## src/rtl/encoder_pkg.sv

```systemverilog
// Shared constants for the instruction encoder: op codes, DP command values, legality helper.
// The legality check is only applied when INSTR_ENCODER_CHECK_EN is defined.
package encoder_pkg;

  localparam logic [1:0] OP_DP  = 2'b00;
  localparam logic [1:0] OP_MEM = 2'b01;
  localparam logic [1:0] OP_BR  = 2'b10;
  localparam logic [1:0] OP_MUL = 2'b11;

  localparam logic [3:0] CMD_AND = 4'b0000;
  localparam logic [3:0] CMD_EOR = 4'b0001;
  localparam logic [3:0] CMD_SUB = 4'b0010;
  localparam logic [3:0] CMD_RSB = 4'b0011;
  localparam logic [3:0] CMD_ADD = 4'b0100;
  localparam logic [3:0] CMD_ADC = 4'b0101;
  localparam logic [3:0] CMD_SBC = 4'b0110;
  localparam logic [3:0] CMD_RSC = 4'b0111;
  localparam logic [3:0] CMD_TST = 4'b1000;
  localparam logic [3:0] CMD_TEQ = 4'b1001;
  localparam logic [3:0] CMD_CMP = 4'b1010;
  localparam logic [3:0] CMD_CMN = 4'b1011;
  localparam logic [3:0] CMD_ORR = 4'b1100;
  localparam logic [3:0] CMD_MOV = 4'b1101;
  localparam logic [3:0] CMD_BIC = 4'b1110;
  localparam logic [3:0] CMD_MVN = 4'b1111;

  localparam logic [3:0]  MUL_CMD_LIMIT = 4'b1000;
  localparam logic [31:0] NOP_WORD      = 32'hE1A00000;

  typedef enum logic [1:0] {
    StIdle,
    StLoad,
    StDone
  } enc_state_e;

  // Compare commands without S make no sense; multiply only defines the low command range.
  function automatic logic is_illegal(logic [1:0] op, logic [3:0] cmd, logic s);
    logic mul_bad;
    logic cmp_bad;
    mul_bad = (op == OP_MUL) && (cmd > MUL_CMD_LIMIT);
    cmp_bad = (op == OP_DP) && (cmd >= CMD_TST) && (cmd <= CMD_CMN) && !s;
    return mul_bad || cmp_bad;
  endfunction

endpackage

```

## src/rtl/encode_word.sv

```systemverilog
// Combinational field packer plus legality check for one instruction bundle.
// With INSTR_ENCODER_CHECK_EN undefined the illegal flag is tied low.
module encode_word
  import encoder_pkg::*;
(
  input  logic [1:0]  op_i,
  input  logic [3:0]  cond_i,
  input  logic        imm_i,
  input  logic [3:0]  cmd_i,
  input  logic        s_i,
  input  logic [3:0]  rn_i,
  input  logic [3:0]  rd_i,
  input  logic [11:0] src2_i,
  input  logic [23:0] imm24_i,
  output logic [31:0] word_o,
  output logic        illegal_o
);

  logic [5:0] funct;

  always_comb begin
    funct  = {imm_i, cmd_i, s_i};
    word_o = '0;
    unique case (op_i)
      // Memory: pre-index, up, word, no writeback; I is inverted in the encoding.
      OP_MEM: begin
        funct  = {~imm_i, 1'b1, 1'b1, 1'b0, 1'b0, s_i};
        word_o = {cond_i, op_i, funct, rn_i, rd_i, src2_i};
      end
      OP_BR: word_o = {cond_i, OP_BR, 2'b10, imm24_i};
      default: word_o = {cond_i, op_i, funct, rn_i, rd_i, src2_i};
    endcase
  end

`ifdef INSTR_ENCODER_CHECK_EN
  assign illegal_o = is_illegal(op_i, cmd_i, s_i);
`else
  assign illegal_o = 1'b0;
`endif

endmodule

```

## src/rtl/instr_encoder.sv

```systemverilog
// Instruction encoder and imem writer: packs field bundles into words written at consecutive
// addresses from BASE_ADDR. INSTR_ENCODER_CHECK_EN enables NOP substitution and err reporting.
module instr_encoder
  import encoder_pkg::*;
#(
  parameter int unsigned ADDR_W    = 8,
  parameter int unsigned BASE_ADDR = 0
) (
  input  logic              clk_i,
  input  logic              rst_ni,
  input  logic              start_i,
  input  logic              in_valid_i,
  output logic              in_ready_o,
  input  logic              in_last_i,
  input  logic [1:0]        in_op_i,
  input  logic [3:0]        in_cond_i,
  input  logic              in_i_i,
  input  logic [3:0]        in_cmd_i,
  input  logic              in_s_i,
  input  logic [3:0]        in_rn_i,
  input  logic [3:0]        in_rd_i,
  input  logic [11:0]       in_src2_i,
  input  logic [23:0]       in_imm24_i,
  output logic              imem_we_o,
  output logic [ADDR_W-1:0] imem_addr_o,
  output logic [31:0]       imem_wdata_o,
  output logic              busy_o,
  output logic              done_o,
  output logic              full_o,
  output logic [ADDR_W:0]   count_o,
  output logic              err_o,
  output logic [ADDR_W-1:0] err_addr_o
);

  localparam logic [ADDR_W-1:0] AddrBase = ADDR_W'(BASE_ADDR);
  localparam logic [ADDR_W-1:0] AddrLast = {ADDR_W{1'b1}};
  localparam logic [ADDR_W-1:0] AddrOne  = ADDR_W'(1);
  localparam logic [ADDR_W:0]   CountMax = {1'b1, {ADDR_W{1'b0}}};
  localparam logic [ADDR_W:0]   CountOne = (ADDR_W + 1)'(1);

  enc_state_e        state_q;
  logic [ADDR_W-1:0] addr_q;
  logic [ADDR_W-1:0] imem_addr_q;
  logic [ADDR_W-1:0] err_addr_q;
  logic [ADDR_W:0]   count_q;
  logic [31:0]       imem_wdata_q;
  logic              imem_we_q;
  logic              done_q;
  logic              full_q;
  logic              err_q;

  logic [31:0] word;
  logic [31:0] wdata_sel;
  logic        illegal;
  logic        accept;
  logic        at_last_addr;

  encode_word u_encode_word (
    .op_i      (in_op_i),
    .cond_i    (in_cond_i),
    .imm_i     (in_i_i),
    .cmd_i     (in_cmd_i),
    .s_i       (in_s_i),
    .rn_i      (in_rn_i),
    .rd_i      (in_rd_i),
    .src2_i    (in_src2_i),
    .imm24_i   (in_imm24_i),
    .word_o    (word),
    .illegal_o (illegal)
  );

  assign wdata_sel    = illegal ? NOP_WORD : word;
  assign accept       = (state_q == StLoad) && in_valid_i;
  assign at_last_addr = (addr_q == AddrLast);

  always_ff @(posedge clk_i or negedge rst_ni) begin
    if (!rst_ni) begin
      state_q      <= StIdle;
      addr_q       <= '0;
      imem_we_q    <= 1'b0;
      imem_addr_q  <= '0;
      imem_wdata_q <= '0;
      done_q       <= 1'b0;
      full_q       <= 1'b0;
      count_q      <= '0;
      err_q        <= 1'b0;
      err_addr_q   <= '0;
    end else begin
      imem_we_q <= 1'b0;
      done_q    <= 1'b0;
      unique case (state_q)
        StIdle: begin
          if (start_i) begin
            state_q    <= StLoad;
            addr_q     <= AddrBase;
            count_q    <= '0;
            full_q     <= 1'b0;
            err_q      <= 1'b0;
            err_addr_q <= '0;
          end
        end
        StLoad: begin
          if (accept) begin
            imem_we_q    <= 1'b1;
            imem_addr_q  <= addr_q;
            imem_wdata_q <= wdata_sel;
            addr_q       <= addr_q + AddrOne;
            if (count_q != CountMax) begin
              count_q <= count_q + CountOne;
            end
            if (illegal) begin
              err_q <= 1'b1;
              if (!err_q) begin
                err_addr_q <= addr_q;
              end
            end
            // Capacity wins over in_last for the full flag when both end the load.
            if (in_last_i || at_last_addr) begin
              state_q <= StDone;
              done_q  <= 1'b1;
              if (at_last_addr) begin
                full_q <= 1'b1;
              end
            end
          end
        end
        StDone: state_q <= StIdle;
        default: state_q <= StIdle;
      endcase
    end
  end

  assign in_ready_o   = (state_q == StLoad);
  assign busy_o       = (state_q != StIdle);
  assign imem_we_o    = imem_we_q;
  assign imem_addr_o  = imem_addr_q;
  assign imem_wdata_o = imem_wdata_q;
  assign done_o       = done_q;
  assign full_o       = full_q;
  assign count_o      = count_q;
  assign err_o        = err_q;
  assign err_addr_o   = err_addr_q;

endmodule

```

## config.mk

```make
export PLATFORM = ihp-sg13g2
export DESIGN_NAME = instr_encoder
export DESIGN_NICKNAME = d
export VERILOG_FILES = /design/src/rtl/encoder_pkg.sv /design/src/rtl/encode_word.sv /design/src/rtl/instr_encoder.sv
export SDC_FILE = /design/constraint.sdc
export NUM_CORES = 1
export LEC_CHECK = 0
export ABC_AREA = 1
export BUFFER_PORTS_ARGS = -buffer_cell sg13g2_buf_2
export CORE_ASPECT_RATIO = 1.4
export CORE_MARGIN = 20
export CORE_UTILIZATION = 29
export CTS_CLUSTER_SIZE = 5
export DETAILED_ROUTE_END_ITERATION = 10
export PLACE_DENSITY = 0.54
export SYNTH_ARGS = -nofsm -noshare
export SYNTH_HDL_FRONTEND = slang
export SYNTH_SLANG_ARGS = --single-unit
export TNS_END_PERCENT = 100
```

## constraint.sdc

```tcl
create_clock -name clk_i -period 2.8 [get_ports clk_i]
set_input_delay 0.28 -clock clk_i [delete_from_list [all_inputs] [get_ports clk_i]]
set_output_delay 0.28 -clock clk_i [all_outputs]
set_load 0.02 [all_outputs]
```

==> results of run 1 <==
==> placed cells by master (no fill, tap or decap), drive strengths merged, types with 7 or more instances in the layout <==
cell    netlist  final
inv          45     47
o21ai        12     12
mux2          7      7
nand2        45     45
tielo         1      9
buf          22    161
nor2         25     25
a22oi        28     28
dfrbpq       62     62
nor3         10     10
a21oi        36     36
==> synthesized netlist by cell type <==
master,instances
a21o_1,2
a21oi_1,36
a22oi_1,28
and2_1,2
buf_1,17
buf_2,5
dfrbpq_1,62
inv_1,43
inv_2,1
inv_4,1
mux2_1,7
nand2_1,40
nand2_2,5
nand2b_1,4
nand3_1,5
nand4_1,3
nor2_1,22
nor2_2,3
nor2b_1,1
nor2b_2,2
nor3_1,8
nor3_2,2
o21ai_1,12
tielo,1
==> worst max-delay path: cells and delay by family (launching register included) <==
kind                   cells  cell delay (ns)
AOI/OAI and AO/OA          1             0.04
buffers and inverters      4             0.67
DFF                        1             0.22
and+or+nand+nor            3             0.36
==> power by group through the flow <==
stage / Sequential, mW / Combinational [mW] / Clock (mW)
floorplan: 1.90 / 0.353 / 0
global placement: 1.76 / 0.894 / 0
detailed placement: 1.77 / 0.905 / 0
CTS: 1.76 / 0.908 / 1.20
global route: 1.78 / 0.988 / 1.23
finish: 1.75 / 0.885 / 1.17
==> kinds of logic (layout without fill, tap and decap cells) <==
group / after synthesis / after routing / share of synthesized area
other cells: 1 / 9 / 0.001405
flops: 62 / 62 / 0.5879
compound gates: 78 / 78 / 0.1480
mux: 7 / 7 / 0.02458
simple gates: 97 / 97 / 0.1566
buf+inv: 67 / 208 / 0.08148
==> sequential cells by signal (all words and copies together) (netlist names) <==
signal        flops
full_o            1
state_q           2
imem_addr_o       8
count_o           9
done_o            1
imem_wdata_o     32
imem_we_o         1
addr_q            8
==> final timing paths <==
path                                start          endpoint  slack (ns)  cells after the start
max                            state_q[0]  imem_wdata_o[25]        1.40                      8
min                         in_imm24_i[1]   imem_wdata_o[1]        0.17                      3
max reg2reg                    state_q[0]  imem_wdata_o[25]        1.40                      8
min reg2reg                imem_addr_o[0]    imem_addr_o[0]        0.29                      2
max in group asynchronous          rst_ni        count_o[1]        1.87                      4
min in group asynchronous          rst_ni  imem_wdata_o[18]        0.39                      2
==> final cells by class <==
type,count,area share
Clock inverter,2,0.001540
Multi-Input combinational cell,182,0.2408
Tie cell,9,0.009240
Clock buffer,17,0.1060
Timing Repair Buffer,144,0.1771
Inverter,45,0.03568
Sequential cell,62,0.4297
==> through the flow <==
step           cells  setup WS (ns)  power [mW]
6_report         461          1.400       3.813
5_1_grt          461          1.179       4.000
4_1_cts          461          1.363       3.866
3_5_place_dp     442          1.293       2.671
3_3_place_gp     442          1.335       2.659
2_1_floorplan    320          1.767       2.257
==> layer usage <==
layer,vias up,wire length [µm],global-route usage
Metal1,1367,-,-
Metal4,0,7,0
Metal2,1132,6272,0.1360
Metal5,-,0,0
Metal3,4,5989,0.09943
==> results.md, run 1 <==
* Psw at 975.5 µW
* Via count at approximately 2,500
* # IOs at ~120
* Final setup fails at 0
* Cell variety after synth at 24
* Failing checks: max-fanout violations
* Design area at 7069 µm²
* Area growth, synth to finish at 36.80%
* 1st-iter DRT viols at 94
* Tapcells at 0
* Crit path arrival time at 1.57 ns
* Mapped Cells at 312
* Leak at 690.0 nW
* Switch share at 0.2559
* Routed WL per cell at about 27 µm
* Yosys warning count at 1
* Top cells by area, synth: dfrbpq_1 (59%), a21oi_1 (6.3%), a22oi_1 (5.9%), nand2_1 (5.6%), inv_1 (4.5%)
* Mapped Area at a little over 5000 µm²
* Drt drc at 0
* Power density cells at around 540 nW/µm²
* Clk pwr share at 0.308
* CTS Buffer Depth at 2
* Max Cap Violations at 0
* Slew @ Worst Pin at between 0.2 and 0.25 ns
* Internal Pwr Total at roughly 2.8 mW
* Comb power frac at 0.232
* Critical path data required time at ~3 ns
* Worst-path clk slew at around 0.030 ns
* Slowest cell on the critical path: dfrbpq_1
* Initial antenna violation count at 0
* Critical Path End Type: register
* # rows at slightly above 40
* Number of post-CTS setup repair buffers at 0
* Final period util at 0.5001
* Die Wd at roughly 150 µm
* Final net count at about 520
* Yosys top cell area share at 0.5879
* Remaining antenna violation count at 0
* FF+latch count, synth at 62
* Fin Setup TNS at 0 ns
* DRT Pass-1 Iters at 4
* Worst hold slack at 0.1674 ns
* Ant diodes at 0
* Placed cell areas at approximately 6300 µm²
* Worst Setup Start Kind: register
* Hold Crit Class: input port to register
* Hold-fix buffers, CTS at 0
* Clock Latency Late Sink at around 0.29 ns
* Fmax at slightly above 700 MHz
* CTS buffer count at 17
* GRT Total Usage at 0.05781
* Worst-path maximum fanout at 8
* Max-fanout violation count at 1
* Status: finished with violations
* Initial core utilization at 0.2969
* Filler Cell Count at around 1,100
* # clock sinks at between 60 and 70
* Setup CP Type: register to register
* DP HPWL at between 10,000 and 15,000 µm
* Die H at 197.9 µm
* Total of cells resized after clock tree synthesis at 0
* Pins Over Slew Limit at 0
* Layout cell share with drive strength beyond 1 at 0.3145
* CP cell instances: nand2_2 -> nor2b_2 -> buf_1 -> inv_1 -> buf_1 -> buf_1 -> nor3_1 -> a21oi_1
* Worst vdd ir at around 16 mV
* H-tree Lvls at 4
* Cell mode on critical path: buf_1
* RePlAce Congestion at about 0.6
* RSZ-0062 raised after global routing: false
* Post-layout util at 0.4061
* Synth area leader: dfrbpq_1
* Register share of total power at 0.460
* Worst slew margin relative to its limit at 0.9071
* Clock root buffer: buf_8
* CTS tree: done
* Vias in the first global route at 2,808
* Final Hold Viols at 0
* Largest net degree at the start of global routing at 17
* Max Clock Skew at about 0.0039 ns
* Syn Area/Cell at between 15 and 20 µm²
* First-pass GRT wire length at 19,100 µm
* Register area at 3037 µm²
* Vias per cell at 5.430
* Total gr overflow at 0
* Post-layout min period at 1.400 ns
* Seq/Total Area, Yosys at 0.5879
* Final WL at roughly 12,000 µm
* Die ar. at 30,250 µm²
* Core box area at roughly 17,000 µm²
* Area occupied by multi-input gates at around 1700 µm²
* Slowest stage delay, CP at 0.22 ns
* Port bufs at 114
No activity file was read; power rests on OpenSTA's default activity.
==> run 2, diff against run 1 <==
--- a/config.mk
+++ b/config.mk
@@ -5,14 +5,14 @@
 export SDC_FILE = /design/constraint.sdc
 export NUM_CORES = 1
 export LEC_CHECK = 0
-export ABC_AREA = 1
+export ABC_AREA = 0
 export BUFFER_PORTS_ARGS = -buffer_cell sg13g2_buf_2
 export CORE_ASPECT_RATIO = 1.4
 export CORE_MARGIN = 20
 export CORE_UTILIZATION = 29
 export CTS_CLUSTER_SIZE = 5
 export DETAILED_ROUTE_END_ITERATION = 10
-export PLACE_DENSITY = 0.54
+export PLACE_DENSITY = 0.53
 export SYNTH_ARGS = -nofsm -noshare
 export SYNTH_HDL_FRONTEND = slang
 export SYNTH_SLANG_ARGS = --single-unit
==> constraint.sdc (replaced) <==
create_clock -name clk_i -period 1.3 [get_ports clk_i]
set_input_delay 0.13 -clock clk_i [delete_from_list [all_inputs] [get_ports clk_i]]
set_output_delay 0.13 -clock clk_i [all_outputs]
set_load 0.02 [all_outputs]
==> run 2 against run 1 <==
Compared with the run above: register-to-register slack got worse by 1.2 ns; clock skew rose by 0.0040 ns; combinational power rose by 92%; worst setup slack got worse by 1.3 ns; sequential share of layout area fell by 1.6 points; total power rose by 110%; flip-flop and latch count did not move; clock power rose by 120%; the flow still finishes with violations (max-fanout violations); area after synthesis rose by 6.6%; core utilization fell by 0.81 points; die area rose by 5.0%.
==> results.md, run 2 <==
* Largest net degree at the start of global routing at 17
* H-tree Lvls at 4
* Final net count at ~520
* CP cell instances: nor2b_2 -> buf_1 -> buf_2
* Detail Route Metal4 WL at about 7 µm
* Fin Setup TNS at 0 ns
* Hold_sp: in_cond_i[2]
* Post-layout min period at 1.157 ns
* Tapcells at 0
* Yosys top cell area share at 0.5516
* Reg2Reg Setup Slack at ~0.23 ns
* Max Clock Skew at approximately 0.0079 ns
* Max-fanout violation count at 1
* Port bufs at around 110
* Top-count cell post-synth: dfrbpq_1
* Commonest register cell after synthesis: dfrbpq_1
* Fmax at 864.3 MHz
* CTS Buffer Depth at 2
* Psw at 1.907 mW
* Initial antenna violation count at 0
* Final setup fails at 0
* Min-Delay Path Depth at 2
* Area growth, synth to finish at 33.28%
* GRT Total Usage at 0.05695
* DP HPWL at about 10,000 µm
* Commonest non-fill, non-tap cells in the layout: buf_2 (118), dfrbpq_1 (62), o21ai_1 (39)
* Mapped Cells at around 310
* Status: finished with violations
* Final WL at roughly 13,000 µm
* Drt drc at 0
* Post-layout util at 0.3980
* Metal3 wire length at between 5000 and 6000 µm
* Crit path arrival time at just over 1 ns
* Via count at 2,475
* Clock root buffer: buf_8
* Top cells by area, synth: dfrbpq_1 (55%), o21ai_1 (6.4%), mux2_1 (5.3%), a21oi_1 (4.9%), nand2_1 (4.6%)
* RR Startpoint: count_o[3]
* Non-filler cells, final at about 460
* Worst-path maximum fanout at 6
* Commonest non-fill, non-tap cell in the layout: buf_2
* Power density cells at roughly 1100 nW/µm²
* Hold Crit Class: input port to register
* Filler Cell Count at roughly 1,200
* First-pass GRT wire length at ~19,000 µm
* Worst R2R End: count_o[8]
* Clock Latency Late Sink at ~0.30 ns
* Internal Pwr Total at roughly 5.9 mW
* # rows at 42
* Layout cell share with drive strength beyond 1 at 0.3024
* Worst hold slack at 0.03175 ns
* DRT Pass-1 Iters at 4
* Failing checks: max-fanout violations
* Comb power frac at 0.217
* Final period util at 0.8900
* Die Wd at 156.5 µm
* Flip-flop count of the largest register after layout at 32
* Max Cap Violations at 0
* Core box area at about 18,000 µm²
* Crit path max-delay family: buffers and inverters
* Slowest stage delay, CP at about 0.23 ns
* Final Hold Viols at 0
* Vias in the first global route at 2,741
* CTS tree: done
* Syn Area/Cell at 17.59 µm²
* List of most frequent post-synthesis cells: dfrbpq_1 (62), o21ai_1 (39), nand2_1 (35)
* RSZ-0062 raised after global routing: false
* Initial core utilization at 0.2986
* Clk pwr share at 0.323
* Total gr overflow at 0
* Setup CP Type: register to output port
* Slew @ Worst Pin at 0.2270 ns
* Worst-path clk slew at ~0.030 ns
* # IOs at ~120
* Vias per cell at about 5.3
* Yosys warning count at 1
* Critical Path End Type: output port
* Die ar. at 31,770 µm²
* # clock sinks at between 60 and 70
* Seq/Total Area, Yosys at 0.5516
* Worst path bufs/invs at 2
* Worst Reg2Reg Path Length in Cells at 4
* DRT Metal2 WL at around 6800 µm
* Pins Over Slew Limit at 0
* Dpl cells at roughly 440
* Die H at a little over 200 µm
* Power, Total at roughly 7.9 mW
* Remaining antenna violation count at 0
* Register share of total power at 0.461
* Mapped Area at between 5000 and 6000 µm²
* Worst Hold Path EP: imem_wdata_o[30]
* Worst slew margin relative to its limit at 0.9095
* Cell variety after synth at 28
* RePlAce Congestion at a little under 0.6
* Worst Setup Start Kind: register
* Area occupied by multi-input gates at around 2100 µm²
* 1st-iter DRT viols at between 80 and 90
* Critical path data required time at about 1.2 ns
* CTS buffer count at 17
* Ant diodes at 0
* Register area at 3037 µm²
* Routed WL per cell at between 20 and 30 µm
* Worst vdd ir at between 40 and 50 mV
* Synth area leader: dfrbpq_1
* Switch share at 0.2428
* FF+latch count, synth at 62
* Leak at 737.7 nW
* Slowest cell on the critical path: dfrbpq_1
## run 2: cell types whose count changed after synthesis, sizes merged, moves of 6 or more
cell and change:
a22oi -23, a21oi -6, inv -34, buf +7
nor2 -14, o21ai +27, nor2b +23, nor3 -9
xor2 +6, mux2 +10, and2 +6, nand2 -10
## run 2: area by class of cell
class | count | area share
tie cells | 9 | 0.008900
clock buffers | 17 | 0.1021
repair buffers | 152 | 0.1817
multi-input cells | 210 | 0.2836
flip-flops and latches | 62 | 0.4138
clock inverters | 2 | 0.001483
inverters | 11 | 0.008405
## run 2: cell families (layout without fill, tap and decap cells)
group           Yosys count  in the layout  share of synthesized area
mux                      17             17                    0.05634
buf+inv                  40            182                    0.06985
compound gates           75             75                     0.1258
flops                    62             62                     0.5516
other cells               1              9                   0.001318
simple gates            112            112                     0.1792
xor+xnor                  6              6                    0.01582
## run 2: per-layer routing
| layer | track usage | vias up | part of all wire |
|---|---|---|---|
| Metal3 | 0.09501 | 4 | 0.46 |
| Metal1 | - | 1390 | - |
| Metal2 | 0.1367 | 1081 | 0.54 |
| Metal4 | 0 | 0 | 0.00056 |
| Metal5 | 0 | - | 0 |
## run 2: through the flow
stage | area (µm²) | setup WS, ns
finish | 7339 | 0.1430
floorplan | 5565 | 0.3651
CTS | 7319 | 0.06090
detailed placement | 6559 | 0.2451
global placement | 6559 | 0.2843
global route | 7339 | 0.08444
## run 2: timing repair
action                                 CTS  global route
setup endpoints to repair                0             1
hold buffers                             0             1
resized for setup                        0             1
setup buffers                            0             0
endpoints found under the hold margin    0             2
## run 2: how the worst max path moves through the flow
stage	start	to	slack, ns	depth (start not counted)
6_report	state_q[0]	in_ready_o	0.14	3
5_1_grt	state_q[0]	in_ready_o	0.08	3
4_1_cts	state_q[0]	in_ready_o	0.06	3
3_5_place_dp	count_o[3]	count_o[8]	0.25	4
3_3_place_gp	state_q[1]	imem_wdata_o[23]	0.28	6
2_1_floorplan	count_o[3]	count_o[8]	0.37	5
## run 2: power groups by stage
stage	clock (mW)	combinational (mW)	sequential [mW]
6_report	2.53	1.70	3.62
5_1_grt	2.66	1.90	3.68
4_1_cts	2.58	1.74	3.63
3_5_place_dp	0	1.74	3.65
3_3_place_gp	0	1.73	3.64
2_1_floorplan	0	0.744	3.90
## run 2: worst reg2reg max path, delay by kind of cell (launching register included)
family	cells	stage delay [ns]
compound gates	1	0.11
flops	1	0.23
simple gates	3	0.60
==> run 3, diff against run 2 <==
--- a/config.mk
+++ b/config.mk
@@ -9,10 +9,11 @@
 export BUFFER_PORTS_ARGS = -buffer_cell sg13g2_buf_2
 export CORE_ASPECT_RATIO = 1.4
 export CORE_MARGIN = 20
-export CORE_UTILIZATION = 29
+export CORE_UTILIZATION = 50
 export CTS_CLUSTER_SIZE = 5
 export DETAILED_ROUTE_END_ITERATION = 10
-export PLACE_DENSITY = 0.53
+export PLACE_DENSITY = 0.83
+export SKIP_CTS_REPAIR_TIMING = 1
 export SYNTH_ARGS = -nofsm -noshare
 export SYNTH_HDL_FRONTEND = slang
 export SYNTH_SLANG_ARGS = --single-unit
==> run 3 against run 2 <==
Compared with the run above: the run still ends with max-fanout violations unresolved; sequential power about the same; total power down 14%; critical path depth up 3; critical path type is now register to register; maximum frequency up 0.15%; critical endpoint is now imem_wdata_o[13].
==> results.md, run 3 (synthesized netlist as in run 2, its figures left out) <==
* Status: finished with violations
* Failing checks: max-fanout violations
* CTS Buffer Depth at 2
* Pins Over Slew Limit at 0
* Commonest non-fill, non-tap cell in the layout: buf_2
* Tapcells at 0
* Fin Setup TNS at 0 ns
* Worst-path clk slew at 0.03 ns
* Total gr overflow at 0
* Dpl cells at between 400 and 500
* Die H at around 160 µm
* CTS buffer count at 17
* Commonest non-fill, non-tap cells in the layout: buf_2 (118), dfrbpq_1 (62), o21ai_1 (39)
* Area growth, synth to finish at 28.27%
* Worst vdd ir at 6.785 mV
* Slew @ Worst Pin at 0.2262 ns
* Min-Delay Path Depth at 3
* GRT Total Usage at 0.08016
* First-pass GRT wire length at roughly 18,000 µm
* Vias per cell at about 5.6
* # rows at 32
* Via count at about 2,600
* Ant diodes at 0
* Power density cells at 960.4 nW/µm²
* Critical path startpoint: state_q[1]
* Max Clock Skew at 0.004381 ns
* Worst Hold Path EP: imem_wdata_o[15]
* Layout cell share with drive strength beyond 1 at 0.2964
* Final setup fails at 0
* Remaining antenna violation count at 0
* Final WS setup at ~0.14 ns
* Initial core utilization at 0.5155
* # clock sinks at 62
* RSZ-0062 raised after global routing: false
* Core box area at roughly 11,000 µm²
* Worst slew margin relative to its limit at 0.9098
* Flip-flop count of the largest register after layout at 32
* Max-fanout violation count at 1
* Fmax at approximately 870 MHz
* Worst Setup Start Kind: register
* Port bufs at approximately 110
* Routed WL per cell at between 20 and 30 µm
* RePlAce Congestion at slightly below 0.6
* Initial antenna violation count at 0
* Crit path arrival time at around 1.4 ns
* Reg2Reg Setup Slack at between 0.1 and 0.15 ns
* Leak at roughly 270 nW
* Post-layout min period at 1.155 ns
* # IOs at ~120
* H-tree Lvls at 4
* DRT Pass-1 Iters at 4
* Final period util at 0.8887
* Critical Path End Type: register
* Final net count at 530
* Worst-path maximum fanout at 8
* Worst R2R End: imem_wdata_o[13]
* Clock root buffer: buf_4
* Max Cap Violations at 0
* Non-filler cells, final at between 400 and 500
* Critical path data required time at 1.50 ns
* Largest net degree at the start of global routing at 17
* Setup CP Type: register to register
* Die Wd at 128.7 µm
* Hold Crit Class: input port to register
* Final Hold Viols at 0
* Hold_sp: in_imm24_i[15]
* 1st-iter DRT viols at around 90
* CTS tree: done
* Die ar. at between 20,000 and 25,000 µm²
* Final WL at roughly 12,000 µm
* DP HPWL at 9755 µm
* RR Startpoint: state_q[1]
* Vias in the first global route at between 2,000 and 3,000
* Clock Latency Late Sink at roughly 0.33 ns
* Drt drc at 0
* DP Worst Slack at ~0.17 ns
* Worst Reg2Reg Path Length in Cells at 6
[run 3: critical path, stage by stage, from the launching register on]
cell and delay, ns:
dfrbpq_1 0.22, nand3b_1 0.11, buf_1 0.16, buf_1 0.20, buf_1 0.20, nand2_1 0.09
o21ai_1 0.05
[run 3: layout make-up]
| cell class | instances | area (µm²) |
|---|---|---|
| clock buffers | 17 | 391.9 |
| tie cells | 9 | 65.32 |
| flip-flops and latches | 62 | 3037 |
| repair buffers | 158 | 1415 |
| multi-input cells | 210 | 2081 |
| fillers | 539 | 3620 |
| inverters | 11 | 61.69 |
| clock inverters | 2 | 10.89 |
[run 3: per-stage QoR]
stage          power [mW]  utilization  cell area (µm²)  hold slack [ns]
2_1_floorplan       4.640            -             5565           0.2270
3_3_place_gp        5.301       0.6140             6559           0.2716
3_5_place_dp        5.370       0.6140             6559           0.2768
4_1_cts             6.823       0.6517             6962         -0.01823
5_1_grt             7.111       0.6612             7063         0.001418
6_report            6.784       0.6612             7063          0.01072
[run 3: worst max-delay path by stage]
stage	slack, ns	depth (start not counted)	end
global route	0.04	6	imem_wdata_o[15]
floorplan	0.37	5	count_o[8]
global placement	0.22	6	imem_wdata_o[13]
detailed placement	0.17	6	imem_wdata_o[13]
CTS	0.06	3	in_ready_o
finish	0.14	6	imem_wdata_o[13]
[run 3: power by group]
group          internal [mW]  switching, mW
registers               3.39          0.225
clock network          0.930          0.516
logic                  0.716           1.00
[run 3: layer usage]
metal | up-vias | global-route usage | wire, µm
Metal5 | - | 0 | 0
Metal4 | 0 | 0 | 262
Metal3 | 52 | 0.1261 | 5006
Metal2 | 1150 | 0.2030 | 6600
Metal1 | 1403 | - | -
